[config.mk]
export PLATFORM = asap7
export DESIGN_NAME = ball_serve
export DESIGN_NICKNAME = d
export VERILOG_FILES = /design/src/rtl/pong_pkg.sv /design/src/rtl/ball_serve_map.sv /design/src/rtl/ball_serve.sv
export SDC_FILE = /design/constraint.sdc
export NUM_CORES = 1
export LEC_CHECK = 0
export BUFFER_PORTS_ARGS = -buffer_cell BUFx3_ASAP7_75t_R
export CORE_UTILIZATION = 28
export CORNER = BC
export DETAILED_ROUTE_END_ITERATION = 8
export MAX_ROUTING_LAYER = M5
export SLEW_MARGIN = 20
export SYNTH_ARGS = -nofsm -noshare
export SYNTH_HDL_FRONTEND = slang
export SYNTH_SLANG_ARGS = --single-unit
export TNS_END_PERCENT = 1
[constraint.sdc]
# times in ps, capacitances in fF
create_clock -name clk_i -period 250 [get_ports clk_i]
set_input_delay 37.5 -clock clk_i [delete_from_list [all_inputs] [get_ports clk_i]]
set_output_delay 37.5 -clock clk_i [all_outputs]
set_load 2 [all_outputs]
[src/rtl/pong_pkg.sv]
// Shared types and constants for the pong core.
// RND_NUM_W normally comes from the project configuration; 16 is the fallback width.
`ifndef RND_NUM_W
`define RND_NUM_W 16
`endif

package pong_pkg;

    typedef enum logic [1:0] {
        IDLE  = 2'd0,
        DELAY = 2'd1,
        SERVE = 2'd2,
        PLAY  = 2'd3
    } serve_state_e;

    localparam int BALL_DY_W = 3;
    localparam int COORD_W   = 11;

endpackage

[src/rtl/ball_serve_map.sv]
// Combinational mapping of a random word to serve row, vertical speed and direction.
// Zero latency; no flow control.
module serve_map
    import pong_pkg::*;
#(
    parameter int Y_MIN   = 40,
    parameter int Y_RANGE = 400,
    parameter int Y_W     = 9
) (
    input  logic [Y_W+2:0]                i_rnd,
    input  logic                          i_first_serve,
    input  logic                          i_serve_left,
    output logic [COORD_W-1:0]            o_ball_y,
    output logic signed [BALL_DY_W-1:0]   o_ball_dy,
    output logic                          o_ball_dx_neg
);

    logic [COORD_W-1:0]          w_v;
    logic [COORD_W-1:0]          w_fold;
    logic signed [BALL_DY_W-1:0] w_mag;

    // 2^Y_W < 2*Y_RANGE, so one conditional subtraction brings v into range.
    assign w_v    = COORD_W'(i_rnd[Y_W-1:0]);
    assign w_fold = (w_v >= COORD_W'(Y_RANGE)) ? (w_v - COORD_W'(Y_RANGE)) : w_v;
    assign o_ball_y = COORD_W'(Y_MIN) + w_fold;

    assign w_mag     = i_rnd[Y_W] ? BALL_DY_W'(2) : BALL_DY_W'(1);
    assign o_ball_dy = i_rnd[Y_W+1] ? -w_mag : w_mag;

    assign o_ball_dx_neg = i_first_serve ? i_rnd[Y_W+2] : i_serve_left;

endmodule

[src/rtl/ball_serve.sv]
// Serve controller: waits SERVE_DELAY+1 frame ticks after start/point, then launches the ball.
// Serve outputs are captured on the serving tick and valid with the one-cycle serve_valid_o pulse.
module ball_serve
    import pong_pkg::*;
#(
    parameter int X_CENTER    = 320,
    parameter int Y_MIN       = 40,
    parameter int Y_RANGE     = 400,
    parameter int Y_W         = $clog2(Y_RANGE),
    parameter int SERVE_DELAY = 60
) (
    input  logic                          clk_i,
    input  logic                          rst_i,
    input  logic [`RND_NUM_W-1:0]         rnd_num_i,
    input  logic                          game_start_i,
    input  logic                          frame_tick_i,
    input  logic                          point_scored_i,
    input  logic                          scorer_left_i,
    output logic [COORD_W-1:0]            ball_x_o,
    output logic [COORD_W-1:0]            ball_y_o,
    output logic                          ball_dx_neg_o,
    output logic signed [BALL_DY_W-1:0]   ball_dy_o,
    output logic                          serve_valid_o,
    output logic                          ball_active_o
);

    localparam int CNT_W = (SERVE_DELAY > 0) ? $clog2(SERVE_DELAY + 1) : 1;
    localparam logic [CNT_W-1:0] DELAY_LOAD = CNT_W'(SERVE_DELAY);

    generate
        if (`RND_NUM_W < Y_W + 3) begin : g_rnd_w_check
            $error("ball_serve: RND_NUM_W must be at least Y_W+3");
        end
        if (`RND_NUM_W > Y_W + 3) begin : g_rnd_unused
            logic w_unused_rnd;
            assign w_unused_rnd = ^rnd_num_i[`RND_NUM_W-1:Y_W+3];
        end
    endgenerate

    serve_state_e r_state;
    serve_state_e w_next_state;

    logic [CNT_W-1:0]            r_cnt;
    logic                        r_first_serve;
    logic                        r_serve_left;
    logic [COORD_W-1:0]          r_ball_y;
    logic signed [BALL_DY_W-1:0] r_ball_dy;
    logic                        r_ball_dx_neg;

    logic                        w_start;
    logic                        w_point;
    logic                        w_cnt_zero;
    logic                        w_capture;
    logic [COORD_W-1:0]          w_map_y;
    logic signed [BALL_DY_W-1:0] w_map_dy;
    logic                        w_map_dx_neg;

    assign w_start    = (r_state == IDLE) && game_start_i;
    assign w_point    = (r_state == PLAY) && point_scored_i;
    assign w_cnt_zero = (r_cnt == '0);
    assign w_capture  = (r_state == DELAY) && frame_tick_i && w_cnt_zero;

    always_ff @(posedge clk_i or posedge rst_i) begin
        if (rst_i) begin
            r_state <= IDLE;
        end else begin
            r_state <= w_next_state;
        end
    end

    always_comb begin
        w_next_state = r_state;
        case (r_state)
            IDLE:    if (game_start_i)   w_next_state = DELAY;
            DELAY:   if (w_capture)      w_next_state = SERVE;
            SERVE:                       w_next_state = PLAY;
            PLAY:    if (point_scored_i) w_next_state = DELAY;
            default:                     w_next_state = IDLE;
        endcase
    end

    always_comb begin
        serve_valid_o = (r_state == SERVE);
        ball_active_o = (r_state == SERVE) || (r_state == PLAY);
    end

    // Counter is reloaded on every entry to DELAY, so it only ever counts down.
    always_ff @(posedge clk_i or posedge rst_i) begin
        if (rst_i) begin
            r_cnt         <= '0;
            r_first_serve <= 1'b1;
            r_serve_left  <= 1'b0;
        end else if (w_start) begin
            r_cnt         <= DELAY_LOAD;
            r_first_serve <= 1'b1;
        end else if (w_point) begin
            r_cnt         <= DELAY_LOAD;
            r_first_serve <= 1'b0;
            r_serve_left  <= ~scorer_left_i;
        end else if ((r_state == DELAY) && frame_tick_i && !w_cnt_zero) begin
            r_cnt <= r_cnt - CNT_W'(1);
        end
    end

    serve_map #(
        .Y_MIN   (Y_MIN),
        .Y_RANGE (Y_RANGE),
        .Y_W     (Y_W)
    ) u_serve_map (
        .i_rnd         (rnd_num_i[Y_W+2:0]),
        .i_first_serve (r_first_serve),
        .i_serve_left  (r_serve_left),
        .o_ball_y      (w_map_y),
        .o_ball_dy     (w_map_dy),
        .o_ball_dx_neg (w_map_dx_neg)
    );

    always_ff @(posedge clk_i or posedge rst_i) begin
        if (rst_i) begin
            r_ball_y      <= COORD_W'(Y_MIN);
            r_ball_dy     <= BALL_DY_W'(1);
            r_ball_dx_neg <= 1'b0;
        end else if (w_capture) begin
            r_ball_y      <= w_map_y;
            r_ball_dy     <= w_map_dy;
            r_ball_dx_neg <= w_map_dx_neg;
        end
    end

    assign ball_x_o      = COORD_W'(X_CENTER);
    assign ball_y_o      = r_ball_y;
    assign ball_dy_o     = r_ball_dy;
    assign ball_dx_neg_o = r_ball_dx_neg;

endmodule

== Word level (Yosys, flattened, before mapping) ==
Index checks and enable logic that the tools add are counted.

* Add/sub/neg operators: 4
* Equality and inequality tests: 6
* Bitwise operators: 2
* Muxes and demuxes: 13
* $lt $le $gt $ge: 1
* Divide/modulo/power cells: 0
* Reductions and logical operators: 13
* $mul: 0
* Shift-type cells: 0

{| class="wikitable"
|+ Operators by type and width
! kind !! count
|-
| $mux W6 || 3
|-
| $add A6 B11 Y11 const A || 1
|-
| $mux W11 || 1
|-
| $sub A9 B9 Y10 const B || 1
|-
| $ge A9 B9 Y1 const B || 1
|-
| $mux W2 || 4
|-
| $pmux W2 S4 || 1
|-
| $logic_not A6 Y1 || 1
|-
| $ne A2 B2 Y1 const B || 3
|-
| $sub A6 B1 Y6 const B || 1
|-
| $logic_and A1 B1 Y1 || 5
|-
| $eq A2 B2 Y1 const B || 2
|-
| $mux W1 || 3
|-
| $mux W3 || 1
|-
| $neg A3 Y3 || 1
|-
| $reduce_and A3 Y1 || 1
|-
| $reduce_bool A3 Y1 || 1
|-
| $eq A2 B1 Y1 const B || 1
|-
| $logic_not A2 Y1 || 1
|-
| $not A1 Y1 || 2
|-
| $reduce_and A2 Y1 || 1
|-
| $reduce_bool A2 Y1 || 1
|-
| $logic_not A1 Y1 || 1
|-
| $logic_or A1 B1 Y1 || 1
|}

* Memories: 0
* Bits in latches: 0
* Logic and storage cells: 46
* RAM bits: 0
* Output and inout bits: 28
* Register bits: 25
* ROM bits: 0
* Input port bits: 22

== Logic depth before layout (Yosys ltp) ==
Gate-level depths: netlist of the first run.

* Word-level depth: 6
* Depth in mapped cells: 6
* Gate-level depth less buffers: 4

== Hierarchy ==
Synthesis of the first run repeated with hierarchy kept, for this count alone.

* Cell total of the unflattened synthesis: 183
* Area, all modules: 23.415 um^2

{| class="wikitable"
|+ Modules (own cells, without submodules)
! module !! cells an instance !! times used !! seq. area each (um^2) !! area each (um^2)
|-
| ball_serve || 133 || 1 || 9.477 || 18.764
|-
| serve_map || 50 || 1 || 0.000 || 4.651
|}

== Worst setup path after synthesis of the first run ==
Ideal clock, no wire load.

* Kind: register to register
* Start point: register r_cnt[0]
* End point: register r_ball_dy[2], in the netlist ball_dy_o[2]
* Setup time: 14.7 ps
* Stages on the path, launching flop included: 5
* Buffers on the path: 0
* Arrival time: 157.5 ps
* Required time: 235.3 ps
* Path slack: 77.8 ps
* Clock period less this slack: 172.2 ps
* Cells stage by stage: DFFASRHQNx1 > AND4x2 > AND5x2 > OR2x4 > OA21x2

* Longest elaborated chain between the ends: 2

{| class="wikitable"
|+ RTL lines
! element !! line !! RTL
|-
| start, declared || ball_serve.sv:43 || <nowiki>logic [CNT_W-1:0] r_cnt;</nowiki>
|-
| start signal, assigned || ball_serve.sv:101 || <nowiki>r_cnt <= r_cnt - CNT_W'(1);</nowiki>
|-
| $logic_not A6 Y1 || ball_serve.sv:60 || <nowiki>assign w_cnt_zero = (r_cnt == '0);</nowiki>
|-
| $logic_and A1 B1 Y1 || ball_serve.sv:61 || <nowiki>assign w_capture = (r_state == DELAY) && frame_tick_i && w_cnt_zero;</nowiki>
|-
| end signal, assigned || ball_serve.sv:125 || <nowiki>r_ball_dy <= w_map_dy;</nowiki>
|-
| end, declared || ball_serve.sv:47 || <nowiki>logic signed [BALL_DY_W-1:0] r_ball_dy;</nowiki>
|}

Every way passes these cells.
A chain may end at the register's enable or synchronous reset.

== Final worst setup path of the first run ==
* Start point: register r_state[1]
* End point: output serve_valid_o

* Longest elaborated chain between the ends: 1

{| class="wikitable"
|+ RTL lines
! element !! line !! RTL
|-
| start, declared || ball_serve.sv:40 || <nowiki>serve_state_e r_state;</nowiki>
|-
| start signal, assigned || ball_serve.sv:67 || <nowiki>r_state <= w_next_state;</nowiki>
|-
| $eq A2 B2 Y1 || ball_serve.sv:83 || <nowiki>serve_valid_o = (r_state == SERVE);</nowiki>
|-
| end, declared || ball_serve.sv:23 || <nowiki>output logic serve_valid_o,</nowiki>
|}

Every way passes these cells.

==> impl_results.md, run 1 <==
- Grt ovf: 0
- Compound-cell area share of the yosys netlist: 22.9%
- Fin nets: 235
- Number of global-route vias before repair: 1403
- ANT nets after route: 0
- RSZ-0062 raised after global routing: false
- Most frequent cells in the layout: BUFx3 (33), INVx1 (25), TIEHIx1 (25), DFFASRHQNx1 (23)
- #FFs+latches synth: 23
- Syn Area/Cell: 0.134 um^2
- Slew margin rel.: 65.4%
- Critical path startpoint category: register
- Syn Inst Count: approximately 160
- Worst Clk Skew: between 3 and 4 ps
- Seq/Total Area, Yosys: 40.5%
- Max Cap Viol: 0
- Crit path DAT: 175 ps
- Antenna cells: 0
- Share of layout cells above drive strength 1: about a third
- Sw frac: about a third
- Startpoint of the worst hold path: rnd_num_i[0]
- Worst slew pin tran: around 110 ps
- Max IR drop VDD: 0.00322 V
- CTS Hold Bufs: 0
- Area growth syn-to-layout: 23.9%
- Overall Global Routing Usage: 5.51%
- CTS tree: done
- Min Hold Slack: 11.3 ps
- Die extent in x: 10.8 um
- Postcts setup bufs: 0
- Hold endpoint: ball_y_o[0]
- Setup violations, final: 0
- GP Congestion: 0.551
- Worst-path maximum fanout: 8
- Cell internal pwr: approximately 340 uW
- Slew Viols, Final: 0
- First-pass GRT wire length: 625 um
- Post-CTS sizing: 0
- Sink Count: 23
- Largest family of logic cells by synthesized area: simple AND/OR/NAND/NOR gates
- Endpoints failing hold: 0
- Static Leak: 0.0141 uW
- Layout fillers: 385
- Total negative slack: 0 ps
- 1st-iter DRT viols: 32
- H-tree levels: 1
- Die area: 116 um^2
- Tmin final: 213 ps
- Starting density of the core: 28.7%
- Hold path depth: 2
- DRT Wirelength: 379 um
- Switching pwr: roughly 180 uW
- Adder-Cell Fraction of Synth Area: 0%
- IO Pins: 50
- Kind of critical path: reg -> out
- Power density over the cells: 19400 mW/mm^2
- Fin crit share: 85.2%
- Clock network power share: 17.0%
- CP max stage delay: 69 ps
- Synth warn: 1
- Reg-to-reg slack, setup: 40 ps
- CP Capture Type: output port
- Post-synthesis xor/xnor area fraction: 0%
- Root Buffer: BUFx2
- Vias per inst: 5.30
- DR WL/cell: 1.37 um
- Drt first pass iters: 2
- R2r worst-path depth: 4
- CP required: 213 ps
- FMAX: 4.70 GHz
- Via count: 1462
- Core Region: 75.1 um^2
- Port bufs: 32
- Status: finished, final reports clean
- Die height: 10.8 um
- Maximum root-to-sink buffer count: 2
- Simple-gate share of the synthesized area: between 20% and 30%
- CTS clock-pin slew for the worst setup and hold paths: between 30 and 40 ps
- Residual DRC count: 0
- Sequential share of power: 42.1%
- Reg2reg start: r_cnt[0]
- Total CTS buffers: 3
- Reg2reg end: ball_dy_o[2]
- Crit path max-delay cell type: DFFASRHQNx1
- Largest net degree at the start of global routing: 20
- Hpwl dp: a little under 300 um
- Mapped Area: 21.5 um^2
- Yosys cell types: 31
- Share of total power in combinational logic: 40.8%
- Worst-skew pair later-pin latency: 37 ps
- # rows: 32
- Commonest non-fill, non-tap cell in the layout: BUFx3
- Hold crit path type: in -> reg
- Critical-path cell list: INVx1, AND2x2, BUFx3
-- final cells by class --
cell class / count / area [um^2] / area share [%]
Tie cell: 36 / 1.57 / 5.90
Timing Repair Buffer: 33 / 2.89 / 10.8
Multi-Input combinational cell: 90 / 10.0 / 37.5
Tap cell: 64 / 1.87 / 6.99
Inverter: 26 / 1.18 / 4.43
Sequential cell: 23 / 8.72 / 32.7
Clock buffer: 4 / 0.452 / 1.69
-- synth_stat cells --
cell | number | area, um^2
BUFx3 | 1 | 0.0875
NAND3x1 | 2 | 0.321
OR2x2 | 4 | 0.350
NOR2x1 | 4 | 0.350
AND3x1 | 5 | 0.437
AND5x2 | 1 | 0.292
AOI21x1 | 5 | 0.583
TIEHIx1 | 1 | 0.0437
OA211x2 | 3 | 0.350
BUFx6f | 1 | 0.146
AND4x1 | 1 | 0.102
OA21x2 | 10 | 1.02
AO21x1 | 10 | 0.875
OR2x4 | 4 | 0.467
OR4x1 | 1 | 0.102
DFFASRHQNx1 | 23 | 8.72
AO31x2 | 3 | 0.700
INVx4 | 1 | 0.0875
INVx1 | 25 | 1.09
TIELOx1 | 1 | 0.0437
BUFx2 | 18 | 1.31
OAI21x1 | 4 | 0.467
NAND2x2 | 1 | 0.146
AND5x1 | 3 | 0.350
AOI211x1 | 2 | 0.350
AND4x2 | 2 | 0.233
AND2x2 | 5 | 0.437
OA31x2 | 2 | 0.437
NAND2x1 | 11 | 0.962
OR3x1 | 6 | 0.525
AOI22x1 | 1 | 0.146
-- worst max-delay path by stage --
| stage | cells past startpoint | from | slack (ps) | endpoint |
|---|---|---|---|---|
| after floorplan | 4 | r_cnt[0] | 78 | ball_dy_o[2] |
| after global placement | 4 | r_cnt[0] | 46 | ball_dy_o[2] |
| after detailed placement | 4 | r_cnt[0] | 46 | ball_dy_o[2] |
| after CTS | 3 | r_state[1] | 36 | serve_valid_o |
| after global routing | 3 | r_state[1] | 30 | serve_valid_o |
| final | 3 | r_state[1] | 37 | serve_valid_o |
-- kinds of logic (layout without fill, tap and decap cells) --
kind of cell           count (synthesis)  count (layout)
AND/OR/NAND/NOR                       50              50
flip-flops                            23              23
AO/OA/AOI/OAI                         40              40
other                                  2              36
buffers and inverters                 46              63
-- critical path, delay by kind of cell (launching register included) --
kind	cells	cell delay [ps]
buf+inv	2	44
flops	1	69
simple gates	1	24
-- sequential cells by signal (all words and copies together), names as in the netlist --
register and count:
r_state 2, ball_y_o 9, r_serve_left 1, ball_dy_o 3
ball_dx_neg_o 1, r_cnt 6, r_first_serve 1
-- through the flow --
step | utilization (%) | cell area [um^2] | worst slack [ps] | power, uW | std cells
after global placement | 34.9 | 26.2 | 46.0 | 433 | 272
after global routing | 35.5 | 26.7 | 29.8 | 537 | 276
after CTS | 35.5 | 26.7 | 35.8 | 522 | 276
after floorplan | - | 23.0 | 77.8 | 390 | 195
final | 35.5 | 26.7 | 37.0 | 517 | 276
after detailed placement | 34.9 | 26.2 | 45.5 | 435 | 272
-- metal layers --
| layer | up-vias | global-route usage (%) | wire length [um] |
|---|---|---|---|
| M7 | - | - | 0 |
| M6 | 0 | - | 0 |
| M5 | 0 | 2.01 | 21 |
| M4 | 26 | 0.933 | 23 |
| M3 | 69 | 7.68 | 172 |
| M2 | 783 | 10.2 | 162 |
| M1 | 584 | - | - |
-- power by group through the flow --
stage	sequential [uW]	combinational, uW	clock, uW
floorplan	213	177	0
global placement	222	211	0
detailed placement	222	212	0
CTS	218	213	90.5
global route	222	222	93.0
finish	218	211	88.1
Note: power is estimated with default switching activity, not from simulation.
==> run 2: changes to the inputs <==
ABC_AREA = 1   (was not set)
MAX_ROUTING_LAYER = not set   (was M5)
==> run 2 against run 1 <==
Net effect: wire length fell by 1.8%; clock-buffer cell count did not move; hold slack better by 1.8 ps; largest cell class unchanged; highest routed layer unchanged; fmax grew 0.68%; synthesized area is 2.2% higher; via count decreased by 3.1%; non-clock buffer count rose by 1; clock skew is 1.0 ps lower.
==> impl_results.md, run 2 <==
- Status: finished, final reports clean
- CP Capture Type: register
- # rows: 32
- First-pass GRT wire length: 631 um
- GP Congestion: between 0.5 and 0.6
- Largest register FFs: 9
- Max Cap Viol: 0
- CTS clock-pin slew for the worst setup and hold paths: 27 ps
- Area growth syn-to-layout: 22.4%
- Kind of critical path: reg -> reg
- RSZ-0062 raised after global routing: false
- Static Leak: 0.0142 uW
- Hold path depth: 3
- Slew margin rel.: 64.9%
- Worst slew pin tran: 112 ps
- Post-synth top area cell: DFFASRHQNx1
- Number of global-route vias before repair: 1445
- CTS tree: done
- Grt ovf: 0
- Sink Count: 23
- R2r worst-path depth: 6
- Tmin final: approximately 210 ps
- List of most frequent post-synthesis cells: INVx1 (24), DFFASRHQNx1 (23), AO21x1 (15), OAI21x1 (15), NAND2x1 (14)
- FMAX: around 4.7 GHz
- Slew Viols, Final: 0
- Core Util, Final: 35.4%
- #FFs+latches synth: 23
- Most frequent cells in the layout: BUFx3 (34), TIEHIx1 (25), INVx1 (24), DFFASRHQNx1 (23)
- Fin crit share: 84.6%
- Placed Cells: ~280
- Drt first pass iters: 4
- Hold crit path type: in -> reg
- Critical path startpoint category: register
- Starting density of the core: 28.9%
- Power density over the cells: between 15000 and 20000 mW/mm^2
- Residual DRC count: 0
- Post-CTS sizing: 0
- Yosys cell types: 29
- Fin nets: approximately 250
- Die extent in x: 10.9 um
- Core Region: 76.0 um^2
- Top-area cell type share of the netlist area: 39.6%
- CTS Hold Bufs: 0
- Top FF cell, synth: DFFASRHQNx1
- 1st-iter DRT viols: 28
- Vias per inst: 4.92
- Die area: about 120 um^2
- Synth top area cells: DFFASRHQNx1 (40%), OAI21x1 (7.9%), AO21x1 (6.0%)
- Total CTS buffers: 3
- Root Buffer: BUFx2
- Crit path DAT: 234 ps
- Worst Clk Skew: between 2 and 3 ps
- CP required: between 200 and 300 ps
- Mapped Area: 22.0 um^2
- Worst-path maximum fanout: 18
- ANT nets after route: 0
- Setup violations, final: 0
- Share of layout cells above drive strength 1: 27.7%
- Maximum root-to-sink buffer count: 2
- Count leader, synth: INVx1
- Min Hold Slack: between 10 and 15 ps
- Postcts setup bufs: 0
- Port bufs: 32
- DRT Wirelength: 372 um
- Largest net degree at the start of global routing: 19
- Synth async-reset ratio: 100%
- Antenna cells: 0
- Seq/Total Area, Yosys: 39.6%
- IO Pins: 50
- Via count: between 1000 and 1500
- Total negative slack: 0 ps
- Endpoints failing hold: 0
- Syn Inst Count: 171
- Synth warn: 1
- Syn Area/Cell: around 0.13 um^2
- Max IR drop VDD: 0.00284 V
- Worst-skew pair later-pin latency: 35 ps
- Overall Global Routing Usage: under 10%
- Die height: 10.9 um
- Commonest non-fill, non-tap cell in the layout: BUFx3
- Layout Cells excl Fill: 288
- DR WL/cell: between 1 and 1.5 um
- H-tree levels: 1
- Hpwl dp: 317 um
## run 2: worst paths after layout
path	from	end	slack, ps
max	r_state[0]	ball_dy_o[1]	38
min	rnd_num_i[10]	ball_dy_o[1]	13
max reg2reg	r_state[0]	ball_dy_o[1]	38
min reg2reg	ball_dy_o[1]	ball_dy_o[1]	40
max in group asynchronous	rst_i	r_state[0]	170
min in group asynchronous	rst_i	ball_y_o[4]	23
## run 2: where the power goes
group | switching [uW] | total, uW | internal [uW]
clock network | 39.9 | 61.3 | 21.5
registers | 29.5 | 167 | 138
logic | 117 | 210 | 93.3
## run 2: stage by stage
| stage | power, uW | setup WS, ps | area [um^2] |
|---|---|---|---|
| floorplan | 365 | 82.4 | 23.5 |
| global route | 458 | 31.2 | 27.0 |
| detailed placement | 383 | 45.4 | 26.7 |
| CTS | 444 | 41.0 | 27.0 |
| finish | 439 | 38.5 | 27.0 |
| global placement | 382 | 46.6 | 26.7 |
## run 2: final cells by class
type                    count  area, um^2
fillers                   412        49.1
multi-input cells          99        10.2
flip-flops and latches     23        8.72
repair buffers             34        2.97
well taps                  64        1.87
tie cells                  36        1.57
inverters                  28        1.30
clock buffers               4       0.292
## run 2: per-layer routing
layer	wire length, um	GRT usage [%]	vias up	part of all wire [%]
M3	173	7.64	60	47
M1	-	-	588	-
M5	22	1.81	0	5.9
M6	0	0	0	0
M4	22	1.50	28	5.9
M2	153	9.05	741	41
M7	0	0	-	0
## run 2: kinds of logic (layout without fill, tap and decap cells)
group           count (synthesis)  in the layout  share of synthesized area [%]
other cells                     2             36                          0.397
simple gates                   56             56                           24.9
buf+inv                        47             66                           13.5
xor+xnor                        4              4                           3.05
flops                          23             23                           39.6
compound gates                 39             39                           18.5
## run 2: worst max-delay path: stages, from the launching register on
cell	delay, ps
DFFASRHQNx1	56
INVx2	14
AND3x1	47
NAND2x2	35
INVx2	20
OAI21x1	13
OAI21x1	7
==> run 3: changes to the inputs <==
clock period = 190 ps   (was 250 ps; I/O delays follow)
==> run 3 against run 2 <==
Net effect: sequential share of layout area decreased by 0.98 points; first-iteration DRC count decreased by 68%; cell area rose by 3.1%; largest power group unchanged; highest routed layer unchanged.
==> impl_results.md, run 3 (synthesized netlist as in run 2, its figures left out) <==
- # rows: 32
- Crit path max-delay cell type: DFFASRHQNx1
- Fin nets: 256
- DRT Wirelength: 368 um
- Critical-path cell list: INVx2, AND3x1, BUFx3, AND4x1, NAND2x1, OAI21x1
- Endpoints failing hold: 0
- Sw frac: 41.4%
- Largest register FFs: 9
- CTS Hold Bufs: 0
- ANT nets after route: 0
- Die extent in x: 10.9 um
- Reg-to-reg slack, setup: 9 ps
- Worst-skew pair later-pin latency: between 30 and 40 ps
- Most frequent cells in the layout: BUFx3 (42), TIEHIx1 (25), INVx1 (24), DFFASRHQNx1 (23)
- Total CTS buffers: 3
- Total negative slack: 0 ps
- Power density over the cells: approximately 22000 mW/mm^2
- Tmin final: 181 ps
- Hold crit path type: in -> async
- Via count: 1515
- Share of total power in combinational logic: 52.6%
- Fin crit share: 95.3%
- Number of global-route vias before repair: approximately 1400
- Switching pwr: 253 uW
- Maximum root-to-sink buffer count: 2
- CP startpoint: r_state[0]
- H-tree levels: 1
- Status: finished, final reports clean
- Slew Viols, Final: 0
- IO Pins: 50
- DR WL/cell: 1.24 um
- Final Cell Area: 27.8 um^2
- CP max stage delay: 49 ps
- Crit path DAT: around 200 ps
- Port bufs: 32
- Reg2reg start: r_state[0]
- Commonest non-fill, non-tap cell in the layout: BUFx3
- RSZ-0062 raised after global routing: false
- Post-CTS sizing: 0
- Sink Count: 23
- Worst-path maximum fanout: 7
- Static Leak: 0.0151 uW
- Kind of critical path: reg -> reg
- Die height: 10.9 um
- 1st-iter DRT viols: 9
- Placed cell area: 27.5 um^2
- Buf/Inv on CP: 2
- CP Capture Type: register
- Hpwl dp: 323 um
- Postcts setup bufs: 0
- Largest net degree at the start of global routing: 13
- Core Region: 76.0 um^2
- Overall Global Routing Usage: 3.96%
- CP required: 213 ps
- FMAX: 5.52 GHz
- CTS tree: done
- Worst slew pin tran: 67.6 ps
- Area growth syn-to-layout: 26.3%
- Max IR drop VDD: 0.00457 V
- Setup violations, final: 0
- Slew margin rel.: 78.9%
- Drt first pass iters: 3
- Cell family with most CP delay: simple AND/OR/NAND/NOR gates
- Residual DRC count: 0
- First-pass GRT wire length: 624 um
- Vias per inst: 5.10
- Max Cap Viol: 0
- Worst Clk Skew: 2.56 ps
- Layout fillers: 409
- CTS clock-pin slew for the worst setup and hold paths: 28 ps
- Root Buffer: BUFx2
- Die area: ~120 um^2
- Clock network power share: 13.4%
- Antenna cells: 0
- GP Congestion: between 0.5 and 0.6
- Critical path startpoint category: register
- Sequential share of power: 34.0%
- Share of layout cells above drive strength 1: 30.5%
- Cell internal pwr: 358 uW
- Grt ovf: 0
- Starting density of the core: 28.9%
-- run 3: cell count changes in the layout (fill, tap and decap cells not counted) --
cell,change
BUFx3,+8
BUFx6f,+1
-- run 3: routing by layer --
layer	routed length, um	global-route usage [%]
M3	166	7.38
M2	149	8.78
M5	20	1.56
M7	0	0
M4	30	1.71
M6	0	0
-- run 3: path summary, 6_finish.rpt --
kind,end,cells past startpoint
min in group clk_i,ball_dy_o[1],3
worst max register to register,ball_y_o[6],6
max in group asynchronous,r_cnt[0],3
worst min-delay path,ball_y_o[2],2
worst max-delay path,ball_y_o[6],6
worst min register to register,ball_dy_o[1],1
-- run 3: area by class of cell --
class / count / area, um^2 / share of cell area [%]
Tie cell: 36 / 1.57 / 5.66
Inverter: 28 / 1.30 / 4.67
Timing Repair Buffer: 43 / 3.82 / 13.7
Clock buffer: 4 / 0.292 / 1.05
Sequential cell: 23 / 8.72 / 31.4
Multi-Input combinational cell: 99 / 10.2 / 36.8
Tap cell: 64 / 1.87 / 6.71
-- run 3: through the flow --
step	setup slack, ps	hold WS, ps	power [uW]	util [%]	cells
final	8.87	1.10	611	36.6	297
after global routing	1.89	0.172	636	36.6	297
after CTS	8.38	1.05	616	36.6	297
after detailed placement	13.7	38.7	535	36.2	293
after global placement	12.5	38.3	534	36.2	293
after floorplan	22.4	30.4	481	-	205
-- run 3: power groups by stage --
stage / sequential, uW / combinational [uW] / clock [uW]
2_1_floorplan: 215 / 266 / 0
3_3_place_gp: 212 / 322 / 0
3_5_place_dp: 212 / 323 / 0
4_1_cts: 208 / 323 / 85.0
5_1_grt: 210 / 336 / 89.8
6_report: 207 / 321 / 82.1
